--- src/rtl/if_id_stage_buf_pkg.sv ---
// ---------------------------------------------------------------------------
// if_id_stage_buf_pkg
// Shared pipeline definitions for the IF/ID stage buffer and later stage
// buffers built on the same skid register.
//   PC_W_DEF / INSTR_W_DEF : default PC+1 and instruction field widths
//   NOP_INSTR_DEF          : default bubble encoding (all-zero)
//   if_id_payload_t        : packed {pc_plus1, instr} at default widths
//   skid_state_t           : occupancy state of pipe_skid_reg; the encoding
//                            equals the number of held entries
// ---------------------------------------------------------------------------
package if_id_stage_buf_pkg;

    localparam int PC_W_DEF    = 8;
    localparam int INSTR_W_DEF = 32;

    localparam logic [INSTR_W_DEF-1:0] NOP_INSTR_DEF = '0;

    typedef struct packed {
        logic [PC_W_DEF-1:0]    pc_plus1;
        logic [INSTR_W_DEF-1:0] instr;
    } if_id_payload_t;

    typedef enum logic [1:0] {
        ST_EMPTY = 2'd0,
        ST_ONE   = 2'd1,
        ST_TWO   = 2'd2
    } skid_state_t;

endpackage

--- src/rtl/if_id_stage_buf_pipe_skid_reg.sv ---
// ---------------------------------------------------------------------------
// pipe_skid_reg
// Generic W-bit pipeline register with optional second (skid) entry and a
// flush input.
//   clk, rst        : clock, synchronous active-high reset
//   flush_i         : drop every held entry at the next edge
//   in_valid_i/in_ready_o/in_data_i    : upstream side
//   out_valid_o/out_ready_i/out_data_o : downstream side (head entry)
//   state_o         : current FSM state (EMPTY/ONE/TWO), also the occupancy
//
// Handshake: a transfer happens on a rising edge where valid && ready are
// both high; valid never depends on ready on the same side, and once
// out_valid_o is high the head word holds until it is taken or flushed.
//
// SKID=1: in_ready_o comes from a register (cuts the ready path from
// downstream). SKID=0: in_ready_o = !main_valid || out_ready_i.
// Reset and flush load CLEAR_VAL into both data registers.
// ---------------------------------------------------------------------------
module pipe_skid_reg
    import if_id_stage_buf_pkg::*;
#(
    parameter int         W         = 8,
    parameter bit         SKID      = 1'b1,
    parameter logic [W-1:0] CLEAR_VAL = '0
) (
    input  logic        clk,
    input  logic        rst,
    input  logic        flush_i,
    input  logic        in_valid_i,
    output logic        in_ready_o,
    input  logic [W-1:0] in_data_i,
    output logic        out_valid_o,
    input  logic        out_ready_i,
    output logic [W-1:0] out_data_o,
    output skid_state_t state_o
);

    skid_state_t  state_q, state_d;
    logic         ready_q, ready_d;
    logic [W-1:0] main_q, skid_q;
    logic         in_xfer, out_xfer;
    logic         main_ld_in, main_ld_skid, skid_ld;

    // State register (plus the registered ready that mirrors it).
    always_ff @(posedge clk) begin
        if (rst) begin
            state_q <= ST_EMPTY;
            ready_q <= 1'b1;
        end else begin
            state_q <= state_d;
            ready_q <= ready_d;
        end
    end

    // Next-state logic and datapath load strobes.
    always_comb begin
        state_d      = state_q;
        main_ld_in   = 1'b0;
        main_ld_skid = 1'b0;
        skid_ld      = 1'b0;
        in_xfer      = in_valid_i && in_ready_o;
        out_xfer     = out_valid_o && out_ready_i;
        if (flush_i) begin
            state_d = ST_EMPTY;
        end else begin
            case (state_q)
                ST_EMPTY: begin
                    if (in_xfer) begin
                        state_d    = ST_ONE;
                        main_ld_in = 1'b1;
                    end
                end
                ST_ONE: begin
                    if (in_xfer && out_xfer) begin
                        main_ld_in = 1'b1;
                    end else if (out_xfer) begin
                        state_d = ST_EMPTY;
                    end else if (in_xfer && SKID) begin
                        // Head is stalled: park the new word behind it.
                        state_d = ST_TWO;
                        skid_ld = 1'b1;
                    end
                end
                ST_TWO: begin
                    if (out_xfer) begin
                        state_d      = ST_ONE;
                        main_ld_skid = 1'b1;
                    end
                end
                default: state_d = ST_EMPTY;
            endcase
        end
        ready_d = (state_d != ST_TWO);
    end

    // Output logic.
    always_comb begin
        out_valid_o = (state_q != ST_EMPTY);
        out_data_o  = main_q;
        state_o     = state_q;
        if (SKID) begin
            in_ready_o = ready_q && !rst;
        end else begin
            in_ready_o = !rst && ((state_q == ST_EMPTY) || out_ready_i);
        end
    end

    // Payload registers.
    always_ff @(posedge clk) begin
        if (rst || flush_i) begin
            main_q <= CLEAR_VAL;
            skid_q <= CLEAR_VAL;
        end else begin
            if (main_ld_in) begin
                main_q <= in_data_i;
            end else if (main_ld_skid) begin
                main_q <= skid_q;
            end
            if (skid_ld) begin
                skid_q <= in_data_i;
            end
        end
    end

endmodule

--- src/rtl/if_id_stage_buf.sv ---
// ---------------------------------------------------------------------------
// if_id_stage_buf
// IF/ID pipeline stage buffer carrying {PC+1, instruction} from fetch to
// decode under a valid/ready handshake, with flush-to-bubble.
//   clk, rst                          : clock, synchronous active-high reset
//   flush                             : squash all held entries
//   in_valid, in_ready, in_pc_plus1, in_instr     : fetch side
//   out_valid, out_ready, out_pc_plus1, out_instr : decode side
//   occupancy                         : held entries (0..2, 0..1 if SKID=0)
// out_instr shows NOP_INSTR whenever out_valid is low.
// ---------------------------------------------------------------------------
module if_id_stage_buf
    import if_id_stage_buf_pkg::*;
#(
    parameter int                 PC_W      = PC_W_DEF,
    parameter int                 INSTR_W   = INSTR_W_DEF,
    parameter logic [INSTR_W-1:0] NOP_INSTR = INSTR_W'(NOP_INSTR_DEF),
    parameter bit                 SKID      = 1'b1
) (
    input  logic               clk,
    input  logic               rst,
    input  logic               flush,
    input  logic               in_valid,
    output logic               in_ready,
    input  logic [PC_W-1:0]    in_pc_plus1,
    input  logic [INSTR_W-1:0] in_instr,
    output logic               out_valid,
    input  logic               out_ready,
    output logic [PC_W-1:0]    out_pc_plus1,
    output logic [INSTR_W-1:0] out_instr,
    output logic [1:0]         occupancy
);

    localparam int W = PC_W + INSTR_W;

    // Cleared entries hold PC 0 and the bubble instruction.
    localparam logic [W-1:0] CLEAR_VAL = {{PC_W{1'b0}}, NOP_INSTR};

    logic [W-1:0] in_data;
    logic [W-1:0] out_data;
    skid_state_t  state;

    assign in_data = {in_pc_plus1, in_instr};

    pipe_skid_reg #(
        .W         (W),
        .SKID      (SKID),
        .CLEAR_VAL (CLEAR_VAL)
    ) u_skid (
        .clk         (clk),
        .rst         (rst),
        .flush_i     (flush),
        .in_valid_i  (in_valid),
        .in_ready_o  (in_ready),
        .in_data_i   (in_data),
        .out_valid_o (out_valid),
        .out_ready_i (out_ready),
        .out_data_o  (out_data),
        .state_o     (state)
    );

    assign out_pc_plus1 = out_data[W-1 -: PC_W];
    assign out_instr    = out_valid ? out_data[INSTR_W-1:0] : NOP_INSTR;
    assign occupancy    = state;

endmodule
--- config.mk ---
export PLATFORM = ihp-sg13g2
export DESIGN_NAME = if_id_stage_buf
export DESIGN_NICKNAME = d
export VERILOG_FILES = /design/src/rtl/if_id_stage_buf_pkg.sv /design/src/rtl/if_id_stage_buf_pipe_skid_reg.sv /design/src/rtl/if_id_stage_buf.sv
export SDC_FILE = /design/constraint.sdc
export NUM_CORES = 1
export LEC_CHECK = 0
export BUFFER_PORTS_ARGS = -buffer_cell sg13g2_buf_4
export CELL_PAD_IN_SITES_DETAIL_PLACEMENT = 1
export CELL_PAD_IN_SITES_GLOBAL_PLACEMENT = 1
export CORE_ASPECT_RATIO = 1.2
export CORE_UTILIZATION = 44
export CTS_BUF_LIST = sg13g2_buf_16
export DETAILED_ROUTE_END_ITERATION = 10
export GPL_TIMING_DRIVEN = 0
export PLACE_DENSITY_LB_ADDON = 0.1
export SYNTH_ARGS = -nofsm -noshare
export SYNTH_HDL_FRONTEND = slang
export SYNTH_SLANG_ARGS = --single-unit
--- constraint.sdc ---
create_clock -name clk -period 1.4 [get_ports clk]
set_input_delay 0.14 -clock clk [delete_from_list [all_inputs] [get_ports clk]]
set_output_delay 0.14 -clock clk [all_outputs]
set_load 0.05 [all_outputs]
==> Yosys cells after proc, flatten, opt, wreduce, memory -nomap -nowiden <==
Index checks and enable logic that the tools add are counted.
{ "word_totals": {"wordCells": 37, "in_bits": 45, "output_inout_bits": 44, "regBits": 83} }
{ "op_classes": {"reduce_logical": 9, "mux": 21, "n_eq_ne": 3} }
{ "op_table": {"columns": ["operator", "n"], "rows": [
  ["2-to-1 mux 40 bit", 2],
  ["2-to-1 mux 32 bit", 1],
  ["2-to-1 mux 2 bit", 6],
  ["2-to-1 mux 1 bit", 10],
  ["case mux 2 bit (3 select lines)", 1],
  ["logical AND 1 bit", 4],
  ["nonzero test 2 bit", 2],
  ["equality test 2 x 1 -> 1 bit (second input constant)", 1],
  ["equality test 2 bit (second input constant)", 1],
  ["logical NOT 2 bit", 1],
  ["!= test 2 bit (second input constant)", 1],
  ["case mux 1 bit (2 select lines)", 1],
  ["logical NOT 1 bit", 1],
  ["logical OR 1 bit", 1]
]} }

==> Depth between registers and ports, before layout <==
Gate-level depths: netlist of run 1.
{ "depth": {"word_depth": 9, "depth_mapped": 7} }

==> Modules after synthesis <==
Synthesis of run 1 repeated with hierarchy kept, for this count alone.
{ "hier_totals": {"hier_cells": 461, "area_unflattened_um2": 7649.5} }
{ "by_module_without_submodules": {"columns": ["module", "seq_area_each_um2", "instances", "area_each_um2", "cells_per_inst"], "rows": [
  ["pipe_skid_reg", 4066.1, 1, 7288.4, 426],
  ["if_id_stage_buf", 0.0, 1, 361.1, 35]
]} }

==> Worst setup path after synthesis of run 1 <==
Ideal clock, no wire load.
{ "synth_path": {"path_type": "register to register", "startpoint": "register u_skid.state_q[1] (netlist: u_skid.state_o[1])", "endpoint": "register u_skid.main_q[27] (netlist: u_skid.out_data_o[27])", "required_time_ns": 1.274, "n_path_buf": 3, "synth_period_minus_slack_ns": 1.157, "slack_ns": 0.243, "arrival_ns": 1.031, "path_stages_with_launch": 8, "path_cell_list": "dfrbpq_1 nor2b_1 and2_1 buf_2 buf_2 buf_8 a22oi_1 a21oi_1"} }
{ "synth_between": {"elab_chain_len": 7, "elab_cells_between_ends": 14} }
{ "synth_lines": {"columns": ["item", "line", "source"], "rows": [
  ["start, declared", "if_id_stage_buf_pipe_skid_reg.sv:38", "skid_state_t state_q, state_d;"],
  ["start signal, assigned", "if_id_stage_buf_pipe_skid_reg.sv:50", "state_q <= state_d;"],
  ["nonzero test 2 bit", "if_id_stage_buf_pipe_skid_reg.sv:98", "out_valid_o = (state_q != ST_EMPTY);"],
  ["logical AND 1 bit", "if_id_stage_buf_pipe_skid_reg.sv:62", "out_xfer = out_valid_o && out_ready_i;"],
  ["logical AND 1 bit", "if_id_stage_buf_pipe_skid_reg.sv:74", "if (in_xfer && out_xfer) begin"],
  ["2-to-1 mux 1 bit", "if_id_stage_buf_pipe_skid_reg.sv:74", null],
  ["case mux 1 bit (2 select lines)", "if_id_stage_buf_pipe_skid_reg.sv:66", "case (state_q)"],
  ["2-to-1 mux 1 bit", "if_id_stage_buf_pipe_skid_reg.sv:63", "if (flush_i) begin"],
  ["2-to-1 mux 40 bit or nonzero test 2 bit (tied branches)", null, null],
  ["end signal, assigned", "if_id_stage_buf_pipe_skid_reg.sv:115", "main_q <= in_data_i;"],
  ["end signal, assigned", "if_id_stage_buf_pipe_skid_reg.sv:117", "main_q <= skid_q;"],
  ["end, declared", "if_id_stage_buf_pipe_skid_reg.sv:40", "logic [W-1:0] main_q, skid_q;"]
]} }
Several ways; a longest one is shown, not always the timed one.
A chain may end at the register's enable or synchronous reset.

==> Worst setup path after layout of run 1 <==
{ "layout_path": {"startpoint": "register u_skid.state_q[1] (netlist: u_skid.state_o[1])", "endpoint": "register u_skid.main_q[30] (netlist: u_skid.out_data_o[30])"} }
Same word-level chain as after synthesis.

==> results of run 1 <==
per-stage QoR:
stage | hold WS [ns] | TNS [ns] | power, mW | util
after floorplan | 0.198 | 0 | 3.38 | -
after global placement | 0.276 | 0 | 3.51 | 0.565
after detailed placement | 0.284 | -6.50 | 3.53 | 0.580
after CTS | 0.0632 | 0 | 6.10 | 0.636
after global routing | 0.0591 | 0 | 6.25 | 0.642
final | 0.0766 | 0 | 6.09 | 0.642
state kept, by name, summed over array words and instances (netlist names):
| name | flops |
|---|---|
| u_skid.out_data_o | 40 |
| u_skid.ready_q | 1 |
| u_skid.state_o | 2 |
| u_skid.skid_q | 40 |
cell families after synthesis:
logic type | count (synthesis) | synth area share
and+or+nand+nor | 160 | 0.214
DFF | 83 | 0.543
other | 1 | 0.000969
AOI/OAI and AO/OA | 124 | 0.174
buffers and inverters | 63 | 0.0683
cell type report:
| type | count | area, µm² |
|---|---|---|
| plain buffers | 46 | 419 |
| clock buffers | 17 | 771 |
| clock inverters | 13 | 70.8 |
| fillers | 1079 | 5940 |
| inverters | 17 | 92.5 |
| multi-input cells | 284 | 2920 |
| flip-flops and latches | 83 | 4070 |
| tie cells | 83 | 602 |
| repair buffers | 136 | 1710 |
path summary, 6_finish.rpt:
check,start,to,slack (ns),cells after the start
setup / recovery,u_skid.state_o[1],u_skid.out_data_o[30],0.10,9
hold / removal,rst,u_skid.state_o[1],0.08,2
setup reg to reg,u_skid.state_o[1],u_skid.out_data_o[30],0.10,9
hold reg to reg,u_skid.skid_q[26],u_skid.skid_q[26],0.29,2
per-layer routing:
layer,routed length [µm],GRT usage
Metal5,5,0
Metal2,11300,0.268
Metal4,194,0.000844
Metal3,7350,0.131
worst max-delay path: cells and delay by family (launching register included):
| kind | cells | cell delay [ns] |
|---|---|---|
| AO/OA/AOI/OAI | 2 | 0.15 |
| buffers and inverters | 5 | 0.53 |
| flip-flops | 1 | 0.22 |
| AND/OR/NAND/NOR | 2 | 0.25 |
timing repair:
action                                 CTS  global route
setup endpoints to repair               65            62
endpoints found under the hold margin    0             0
resized for setup                       12            13
setup buffers                            7             5
pin swaps                                1             2
power by group through the flow:
stage / registers [mW] / clock network (mW) / logic (mW)
floorplan: 3.26 / 0 / 0.117
global placement: 3.26 / 0 / 0.243
detailed placement: 3.26 / 0 / 0.260
CTS: 3.24 / 2.60 / 0.266
global route: 3.24 / 2.70 / 0.305
finish: 3.24 / 2.57 / 0.279
Yosys cell counts (all sizes together):
library cell	count
or2	1
nor2	2
buf	46
nand4	2
nor2b	37
nand3b	40
or3	1
nand2	52
dfrbpq	83
and3	1
nor3	5
a21oi	69
nand3	14
o21ai	17
nor4	1
inv	17
nand2b	2
tiehi	1
a22oi	38
and2	2
==> impl_metrics.py, run 1 <==
metrics = {
    "layout": {
        "final_common_cell": "buf_4",
        "antenna_cells": 0,
        "mostFrequentLayoutCells": "91 x buf_4, 83 x tiehi, 82 x dfrbpq_1, 60 x buf_1, 49 x a21oi_1",
        "syn_to_final_growth_pct": 42.1,
        "stdcell_area_um2": 10600,
        "stdcell_count": 679,
        "drive_above_1_share": 0.274,
        "fin_nets": 713,
    },
    "power_and_ir_drop": {
        "pwr-share-clk": 0.422,
        "power.internal_mw": 5.13,
        "switching_share": 0.158,
        "power.share.combinational": 0.046,
        "power_density_nw_per_um2": 572,
        "p_seq_frac": 0.532,
        "power_switching_uw": 959,
        "vdd_drop_max_mv": 10.8,
        "leakagePower_nw": 373,
    },
    "outcome": {
        "violations": "fanout limit",
        "outcome": "finished, violations left",
    },
    "cts": {
        "h-tree-depth": 4,
        "cts_tree": "done",
        "clk_latency_ns": 0.21,
        "cts.path.max_buffers": 2,
        "cts_sinks": 83,
        "cts_inserted_buffers": 17,
        "hold_buffers": 0,
        "ctsRootBufferMaster": "buf_16",
        "clk_pin_slew_ns": 0.02,
    },
    "place": {
        "dp_hpwl_um": 14600,
        "routabilityCongestion": 0.497,
        "io_buffers": 88,
        "post-place-cells": 637,
        "place_area_um2": 9620,
        "pre_cts_ws_ns": -0.219,
    },
    "yosys": {
        "synth_largest_area_cell": "dfrbpq_1",
        "synth_cells": 431,
        "ys_top_cells_by_area": "dfrbpq_1 54%, nand3b_1 6.8%, a21oi_1 5.9%, a22oi_1 5.5%, nor2b_1 4.5%",
        "syn_area_um2": 7490,
        "synth_seq_cells": 83,
        "synth_top_area_frac": 0.543,
        "synth.avg_cell_area_um2": 17.4,
        "synth.distinct_cells": 26,
        "yosysWarnings": 1,
        "seq_area_frac_synth": 0.543,
    },
    "drt": {
        "drt_iter0_drc": 165,
        "dr.pass1.iters": 4,
        "ant_nets": 0,
        "wirelength_um": 18900,
        "vias": 3787,
        "vias_per_cell": 5.58,
        "wl_per_cell_um": 27.8,
        "post-route-drc-count": 0,
    },
    "sta": {
        "slew_viol_final": 0,
        "slew_headroom": 0.883,
        "worstMarginPinSlew_ns": 0.293,
        "period_share": 0.926,
        "rsz0062_at_grt": "no",
        "period_needed_ns": 1.30,
        "drv_fanout": 1,
        "setup_viol": 0,
        "fin_ws_ns": 0.104,
        "fin_skew_ns": 0.00611,
        "timing.fmax_mhz": 772,
        "hold_viol": 0,
    },
    "global_route": {
        "grt.overflow.total": 0,
        "grt_pass1_vias": 4037,
        "grt_max_degree": 17,
        "grt_util_all_layers": 0.0956,
        "antenna_found_initial": 0,
        "grt_pass1_wl_um": 28900,
    },
    "setup_path": {
        "worst_path_largest_cell_delay_ns": 0.22,
        "worstSetupEndpointType": "register",
        "worstPathArrival_ns": 1.38,
        "path_cells": "nor2b_2, and2_1, buf_2, buf_2, buf_4, buf_8, buf_4, a22oi_1, a21oi_1",
        "cp_slowest_cell": "dfrbpq_2",
        "startpoint_type": "register",
        "path_class": "reg -> reg",
        "critPathRequiredTime_ns": 1.48,
        "critPathMaxFanout": 8,
    },
    "die": {
        "fp.dieH_um": 178,
        "initial_core_util": 0.452,
        "dieArea_um2": 27400,
        "taps": 0,
        "ios": 89,
        "fp.dieW_um": 154,
        "rows": 37,
        "core-area_um2": 16600,
    },
    "hold_path": {
        "hp-class": "in -> reg",
    },
    "run": {
        "max_cap_viol_count": 0,
    },
}
(Power assumes the default switching activity.)
==> run 2, diff against run 1 <==
--- a/config.mk
+++ b/config.mk
@@ -5,11 +5,12 @@
 export SDC_FILE = /design/constraint.sdc
 export NUM_CORES = 1
 export LEC_CHECK = 0
+export ABC_AREA = 1
 export BUFFER_PORTS_ARGS = -buffer_cell sg13g2_buf_4
 export CELL_PAD_IN_SITES_DETAIL_PLACEMENT = 1
 export CELL_PAD_IN_SITES_GLOBAL_PLACEMENT = 1
 export CORE_ASPECT_RATIO = 1.2
-export CORE_UTILIZATION = 44
+export CORE_UTILIZATION = 46
 export CTS_BUF_LIST = sg13g2_buf_16
 export DETAILED_ROUTE_END_ITERATION = 10
 export GPL_TIMING_DRIVEN = 0
==> impl_metrics.py, run 2 <==
metrics = {
    "drt": {
        "vias_per_cell": 4.82,
        "wirelength_um": 19500,
        "wl_per_cell_um": 23.5,
        "dr.pass1.iters": 4,
        "vias": 3995,
        "drt_iter0_drc": 167,
        "highest_layer": "Metal4",
        "post-route-drc-count": 0,
        "metal2_length_um": 11400,
        "wl_metal4_um": 220,
        "dr_wl_metal3_um": 7880,
        "ant_nets": 0,
    },
    "sta": {
        "final.setup.tns_ns": 0,
        "slew_headroom": 0.879,
        "timing.fmax_mhz": 792,
        "period_needed_ns": 1.26,
        "slew_viol_final": 0,
        "drv_fanout": 1,
        "hold_viol": 0,
        "fin_skew_ns": 0.00918,
        "period_share": 0.902,
        "setup_viol": 0,
        "worstMarginPinSlew_ns": 0.303,
        "rsz0062_at_grt": "no",
    },
    "cts": {
        "clk_latency_ns": 0.22,
        "cts.path.max_buffers": 2,
        "clk_pin_slew_ns": 0.02,
        "ctsRootBufferMaster": "buf_16",
        "cts_inserted_buffers": 17,
        "hold_buffers": 0,
        "h-tree-depth": 4,
        "cts_sinks": 83,
        "cts_tree": "done",
    },
    "setup_path": {
        "timing.rr.start": "u_skid.state_o[0]",
        "critical-path-top-delay-family": "buffers and inverters",
        "r2r_slack_ns": 0.14,
        "path_buf_inv": 6,
        "path_class": "reg -> reg",
        "worst_path_largest_cell_delay_ns": 0.22,
        "worstPathArrival_ns": 1.36,
        "critPathMaxFanout": 8,
        "rr_endpoint": "u_skid.out_data_o[34]",
        "crit_top_cell": "nor2_2",
        "critPathRequiredTime_ns": 1.50,
        "startpoint_type": "register",
        "reg2reg_depth": 11,
        "worstSetupEndpointType": "register",
        "path_cells": "nor2_2, inv_1, nor2_2, buf_8, buf_16, buf_2, buf_8, buf_2, nor3_1, nor2_2, nor2b_2",
        "cp_slowest_cell": "dfrbpq_2",
    },
    "yosys": {
        "ys_top_cells_by_area": "dfrbpq_1 43%, nand2_2 9.0%, nor2_1 9.0%, nor3_2 7.0%, nor2b_2 5.1%",
        "seq_area_frac_synth": 0.433,
        "synth_cells": 591,
        "synthMostInstantiatedCell": "nor2_1",
        "synth_largest_area_cell": "dfrbpq_1",
        "synth_seq_cells": 83,
        "synth_top_area_frac": 0.433,
        "yosysWarnings": 1,
        "yosys-top-cells-count": "116 x nor2_1, 83 x dfrbpq_1, 78 x nand2_2",
        "synth.distinct_cells": 22,
        "synth.avg_cell_area_um2": 15.9,
        "syn_area_um2": 9390,
        "ys.flop_type": "dfrbpq_1",
    },
    "die": {
        "dieArea_um2": 31700,
        "initial_core_util": 0.466,
        "fp.dieH_um": 192,
        "rows": 41,
        "fp.dieW_um": 165,
        "core-area_um2": 20200,
        "taps": 0,
        "ios": 89,
    },
    "layout": {
        "antenna_cells": 0,
        "final_common_cell": "nor2_1",
        "drive_above_1_share": 0.417,
        "mostFrequentLayoutCells": "115 x nor2_1, 91 x buf_4, 83 x tiehi, 81 x dfrbpq_1, 78 x nand2_2",
        "post-route-util": 0.614,
        "fin_nets": 862,
        "syn_to_final_growth_pct": 31.9,
    },
    "global_route": {
        "antenna_found_initial": 0,
        "grt_max_degree": 17,
        "grt.overflow.total": 0,
        "grt_pass1_wl_um": 30900,
        "grt_pass1_vias": 4492,
        "grt_util_all_layers": 0.0874,
    },
    "power_and_ir_drop": {
        "power_density_nw_per_um2": 500,
        "leakagePower_nw": 503,
        "vdd_drop_max_mv": 16.1,
    },
    "hold_path": {
        "hp-class": "in -> reg",
        "worstHoldPathCells": 3,
        "min_from": "in_instr[15]",
        "hold_end": "u_skid.skid_q[15]",
    },
    "run": {
        "max_cap_viol_count": 0,
    },
    "outcome": {
        "violations": "fanout limit",
        "outcome": "finished, violations left",
    },
    "place": {
        "routabilityCongestion": 0.494,
        "io_buffers": 88,
        "dp_hpwl_um": 15500,
    },
}
==> run 2: what timing repair did <==
| item | 4_1_cts | 5_1_grt |
|---|---|---|
| cloned | 0 | 0 |
| endpoints found under the setup margin | 32 | 26 |
| pin swaps | 0 | 1 |
| setup buffers | 0 | 2 |
| gates resized for setup | 4 | 2 |
==> run 2: worst max-delay path by stage <==
stage / startpoint / end / slack (ns) / cells after the start
6_report: u_skid.state_o[0] / u_skid.out_data_o[34] / 0.14 / 11
5_1_grt: u_skid.state_o[0] / u_skid.out_data_o[34] / 0.04 / 11
4_1_cts: u_skid.state_o[0] / out_instr[25] / 0.02 / 5
3_5_place_dp: u_skid.state_o[1] / u_skid.out_data_o[34] / -0.05 / 10
3_3_place_gp: u_skid.state_o[1] / out_instr[3] / 0.24 / 4
2_1_floorplan: u_skid.state_o[0] / out_instr[10] / 0.26 / 3
==> run 2: tightest hold or removal path: stages <==
cell    delay, ns
buf_4        0.06
nor2_1       0.07
nor3_2       0.05
==> run 2: layer usage <==
| layer | global-route usage | vias up |
|---|---|---|
| Metal1 | - | 2244 |
| Metal2 | 0.227 | 1723 |
| Metal5 | 0 | - |
| Metal4 | 0.000992 | 0 |
| Metal3 | 0.131 | 28 |
==> run 2: area by class of cell <==
class	count	area [µm²]
sequential	83	4070
multi-input combinational	409	4070
fill	1347	7770
tie	83	602
buffer	47	931
timing repair buffer	125	1550
clock inverter	13	70.8
inverter	51	319
clock buffer	17	771
==> run 2: per-stage QoR <==
step           power, mW  cells  hold slack [ns]  area, µm²  setup slack [ns]
5_1_grt             6.35    828            0.123      12400            0.0366
3_5_place_dp        3.63    796            0.294      11500           -0.0546
3_3_place_gp        3.61    761            0.284      11300             0.241
4_1_cts             6.23    826            0.120      12400            0.0161
6_report            6.19    828            0.138      12400             0.137
2_1_floorplan       3.48    673            0.242       9980             0.258
==> run 2: logic make-up (layout without fill, tap and decap cells) <==
group | count (synthesis) | count (layout) | share of synthesized area
AOI/OAI and AO/OA | 6 | 6 | 0.00580
and+or+nand+nor | 403 | 403 | 0.427
DFF | 83 | 83 | 0.433
other | 1 | 83 | 0.000773
buffers and inverters | 98 | 253 | 0.133
==> run 2: report_power, final <==
| part | switching [mW] | internal (mW) |
|---|---|---|
| logic | 0.193 | 0.179 |
| registers | 0.00439 | 3.23 |
| clock network | 0.803 | 1.78 |
==> run 3, diff against run 2 <==
--- a/config.mk
+++ b/config.mk
@@ -15,6 +15,7 @@
 export DETAILED_ROUTE_END_ITERATION = 10
 export GPL_TIMING_DRIVEN = 0
 export PLACE_DENSITY_LB_ADDON = 0.1
+export RECOVER_POWER = 25
 export SYNTH_ARGS = -nofsm -noshare
 export SYNTH_HDL_FRONTEND = slang
 export SYNTH_SLANG_ARGS = --single-unit
==> impl_metrics.py, run 3 (synthesis results as in run 2) <==
metrics = {
    "hold_path": {
        "hp-class": "in -> reg",
    },
    "place": {
        "pre_cts_ws_ns": -0.0546,
        "routabilityCongestion": 0.494,
        "post-place-cells": 796,
        "dp_hpwl_um": 15500,
        "io_buffers": 88,
        "place_area_um2": 11500,
    },
    "sta": {
        "hold_slack_ns": 0.121,
        "worstMarginPinSlew_ns": 0.301,
        "final.setup.tns_ns": 0,
        "slew_viol_final": 0,
        "drv_fanout": 1,
        "rsz0062_at_grt": "no",
        "period_needed_ns": 1.27,
        "fin_ws_ns": 0.133,
        "fin_skew_ns": 0.00946,
        "timing.fmax_mhz": 789,
        "period_share": 0.905,
        "slew_headroom": 0.880,
        "setup_viol": 0,
        "hold_viol": 0,
    },
    "die": {
        "dieArea_um2": 31700,
        "initial_core_util": 0.466,
        "ios": 89,
        "fp.dieW_um": 165,
        "fp.dieH_um": 192,
        "rows": 41,
        "core-area_um2": 20200,
        "taps": 0,
    },
    "drt": {
        "wirelength_um": 19500,
        "drt_iter0_drc": 181,
        "post-route-drc-count": 0,
        "wl_per_cell_um": 23.5,
        "vias": 3991,
        "vias_per_cell": 4.82,
        "ant_nets": 0,
        "dr.pass1.iters": 4,
    },
    "setup_path": {
        "timing.rr.start": "u_skid.state_o[0]",
        "r2r_slack_ns": 0.13,
        "worstPathArrival_ns": 1.36,
        "setup.worst_path.end": "u_skid.out_data_o[31]",
        "startpoint": "u_skid.state_o[0]",
        "reg2reg_depth": 11,
        "critPathMaxFanout": 8,
        "critPathRequiredTime_ns": 1.49,
        "rr_endpoint": "u_skid.out_data_o[31]",
        "startpoint_type": "register",
        "worstSetupEndpointType": "register",
        "path_class": "reg -> reg",
    },
    "power_and_ir_drop": {
        "switching_share": 0.162,
        "power_density_nw_per_um2": 507,
        "power.internal_mw": 5.19,
        "vdd_drop_max_mv": 15.0,
        "p_seq_frac": 0.524,
        "pwr-share-clk": 0.417,
        "power.share.combinational": 0.059,
        "leakagePower_nw": 508,
        "power_switching_uw": 999,
        "p_total_mw": 6.18,
    },
    "cts": {
        "cts_inserted_buffers": 17,
        "clk_pin_slew_ns": 0.02,
        "clk_latency_ns": 0.22,
        "ctsRootBufferMaster": "buf_16",
        "h-tree-depth": 4,
        "cts_tree": "done",
        "cts_sinks": 83,
        "cts.path.max_buffers": 2,
        "hold_buffers": 0,
    },
    "global_route": {
        "metal2_usage": 0.227,
        "antenna_found_initial": 0,
        "grt.overflow.total": 0,
        "busiest_layer": "Metal2",
        "grt_util_all_layers": 0.0874,
        "metal4_usage": 0.000992,
        "grt_pass1_wl_um": 30900,
        "grt_max_degree": 17,
        "groute.layer.metal3.usage": 0.131,
        "grt_pass1_vias": 4492,
    },
    "layout": {
        "syn_to_final_growth_pct": 29.8,
        "final_common_cell": "nor2_1",
        "mostFrequentLayoutCells": "115 x nor2_1, 83 x tiehi, 81 x dfrbpq_1, 77 x nand2_2, 72 x buf_4",
        "drive_above_1_share": 0.384,
        "fin_nets": 862,
        "stdcell_area_um2": 12200,
        "post-route-util": 0.605,
        "antenna_cells": 0,
        "stdcell_count": 828,
    },
    "run": {
        "max_cap_viol_count": 0,
    },
    "outcome": {
        "violations": "fanout limit",
        "outcome": "finished, violations left",
    },
}
## run 3: worst min-delay path by stage
stage               cells after the start  slack [ns]               from                    end
global route                            3        0.12       in_instr[22]      u_skid.skid_q[22]
detailed placement                      2        0.29  u_skid.skid_q[37]  u_skid.out_data_o[37]
global placement                        2        0.28  u_skid.skid_q[37]  u_skid.out_data_o[37]
CTS                                     3        0.12       in_instr[22]      u_skid.skid_q[22]
floorplan                               2        0.24                rst         u_skid.ready_q
finish                                  3        0.12       in_instr[22]      u_skid.skid_q[22]
## run 3: power groups by stage
stage                     clock, mW  combinational [mW]  sequential (mW)
final                          2.58               0.365             3.24
after detailed placement          0               0.369             3.26
after CTS                      2.62               0.372             3.24
after global placement            0               0.349             3.26
after global routing           2.71               0.399             3.24
after floorplan                   0               0.216             3.26
## run 3: routing by layer
metal | share of wire | wire length, µm
Metal5 | 0 | 0
Metal4 | 0.0061 | 119
Metal3 | 0.41 | 7900
Metal2 | 0.59 | 11500
## run 3: repair_timing
item | in CTS | in global routing
setup buffers | 0 | 2
resized for setup | 4 | 2
gates cloned | 0 | 0
pin swaps | 0 | 1
setup endpoints to repair | 32 | 26
## run 3: final cells by class
class,count,area (µm²)
Buffer,47,907
Clock buffer,17,771
Clock inverter,13,70.8
Fill cell,1369,7970
Inverter,51,318
Multi-Input combinational cell,409,4030
Sequential cell,83,4070
Tie cell,83,602
Timing Repair Buffer,125,1420
## run 3: worst max-delay path: stages (launching register included)
cell and delay [ns]:
dfrbpq_2 0.22, nor2_2 0.06, inv_1 0.05, nor2_2 0.05
buf_8 0.09, buf_16 0.07, buf_2 0.13, buf_8 0.10
buf_2 0.12, nor3_1 0.14, nor2_2 0.07, nor2b_2 0.04
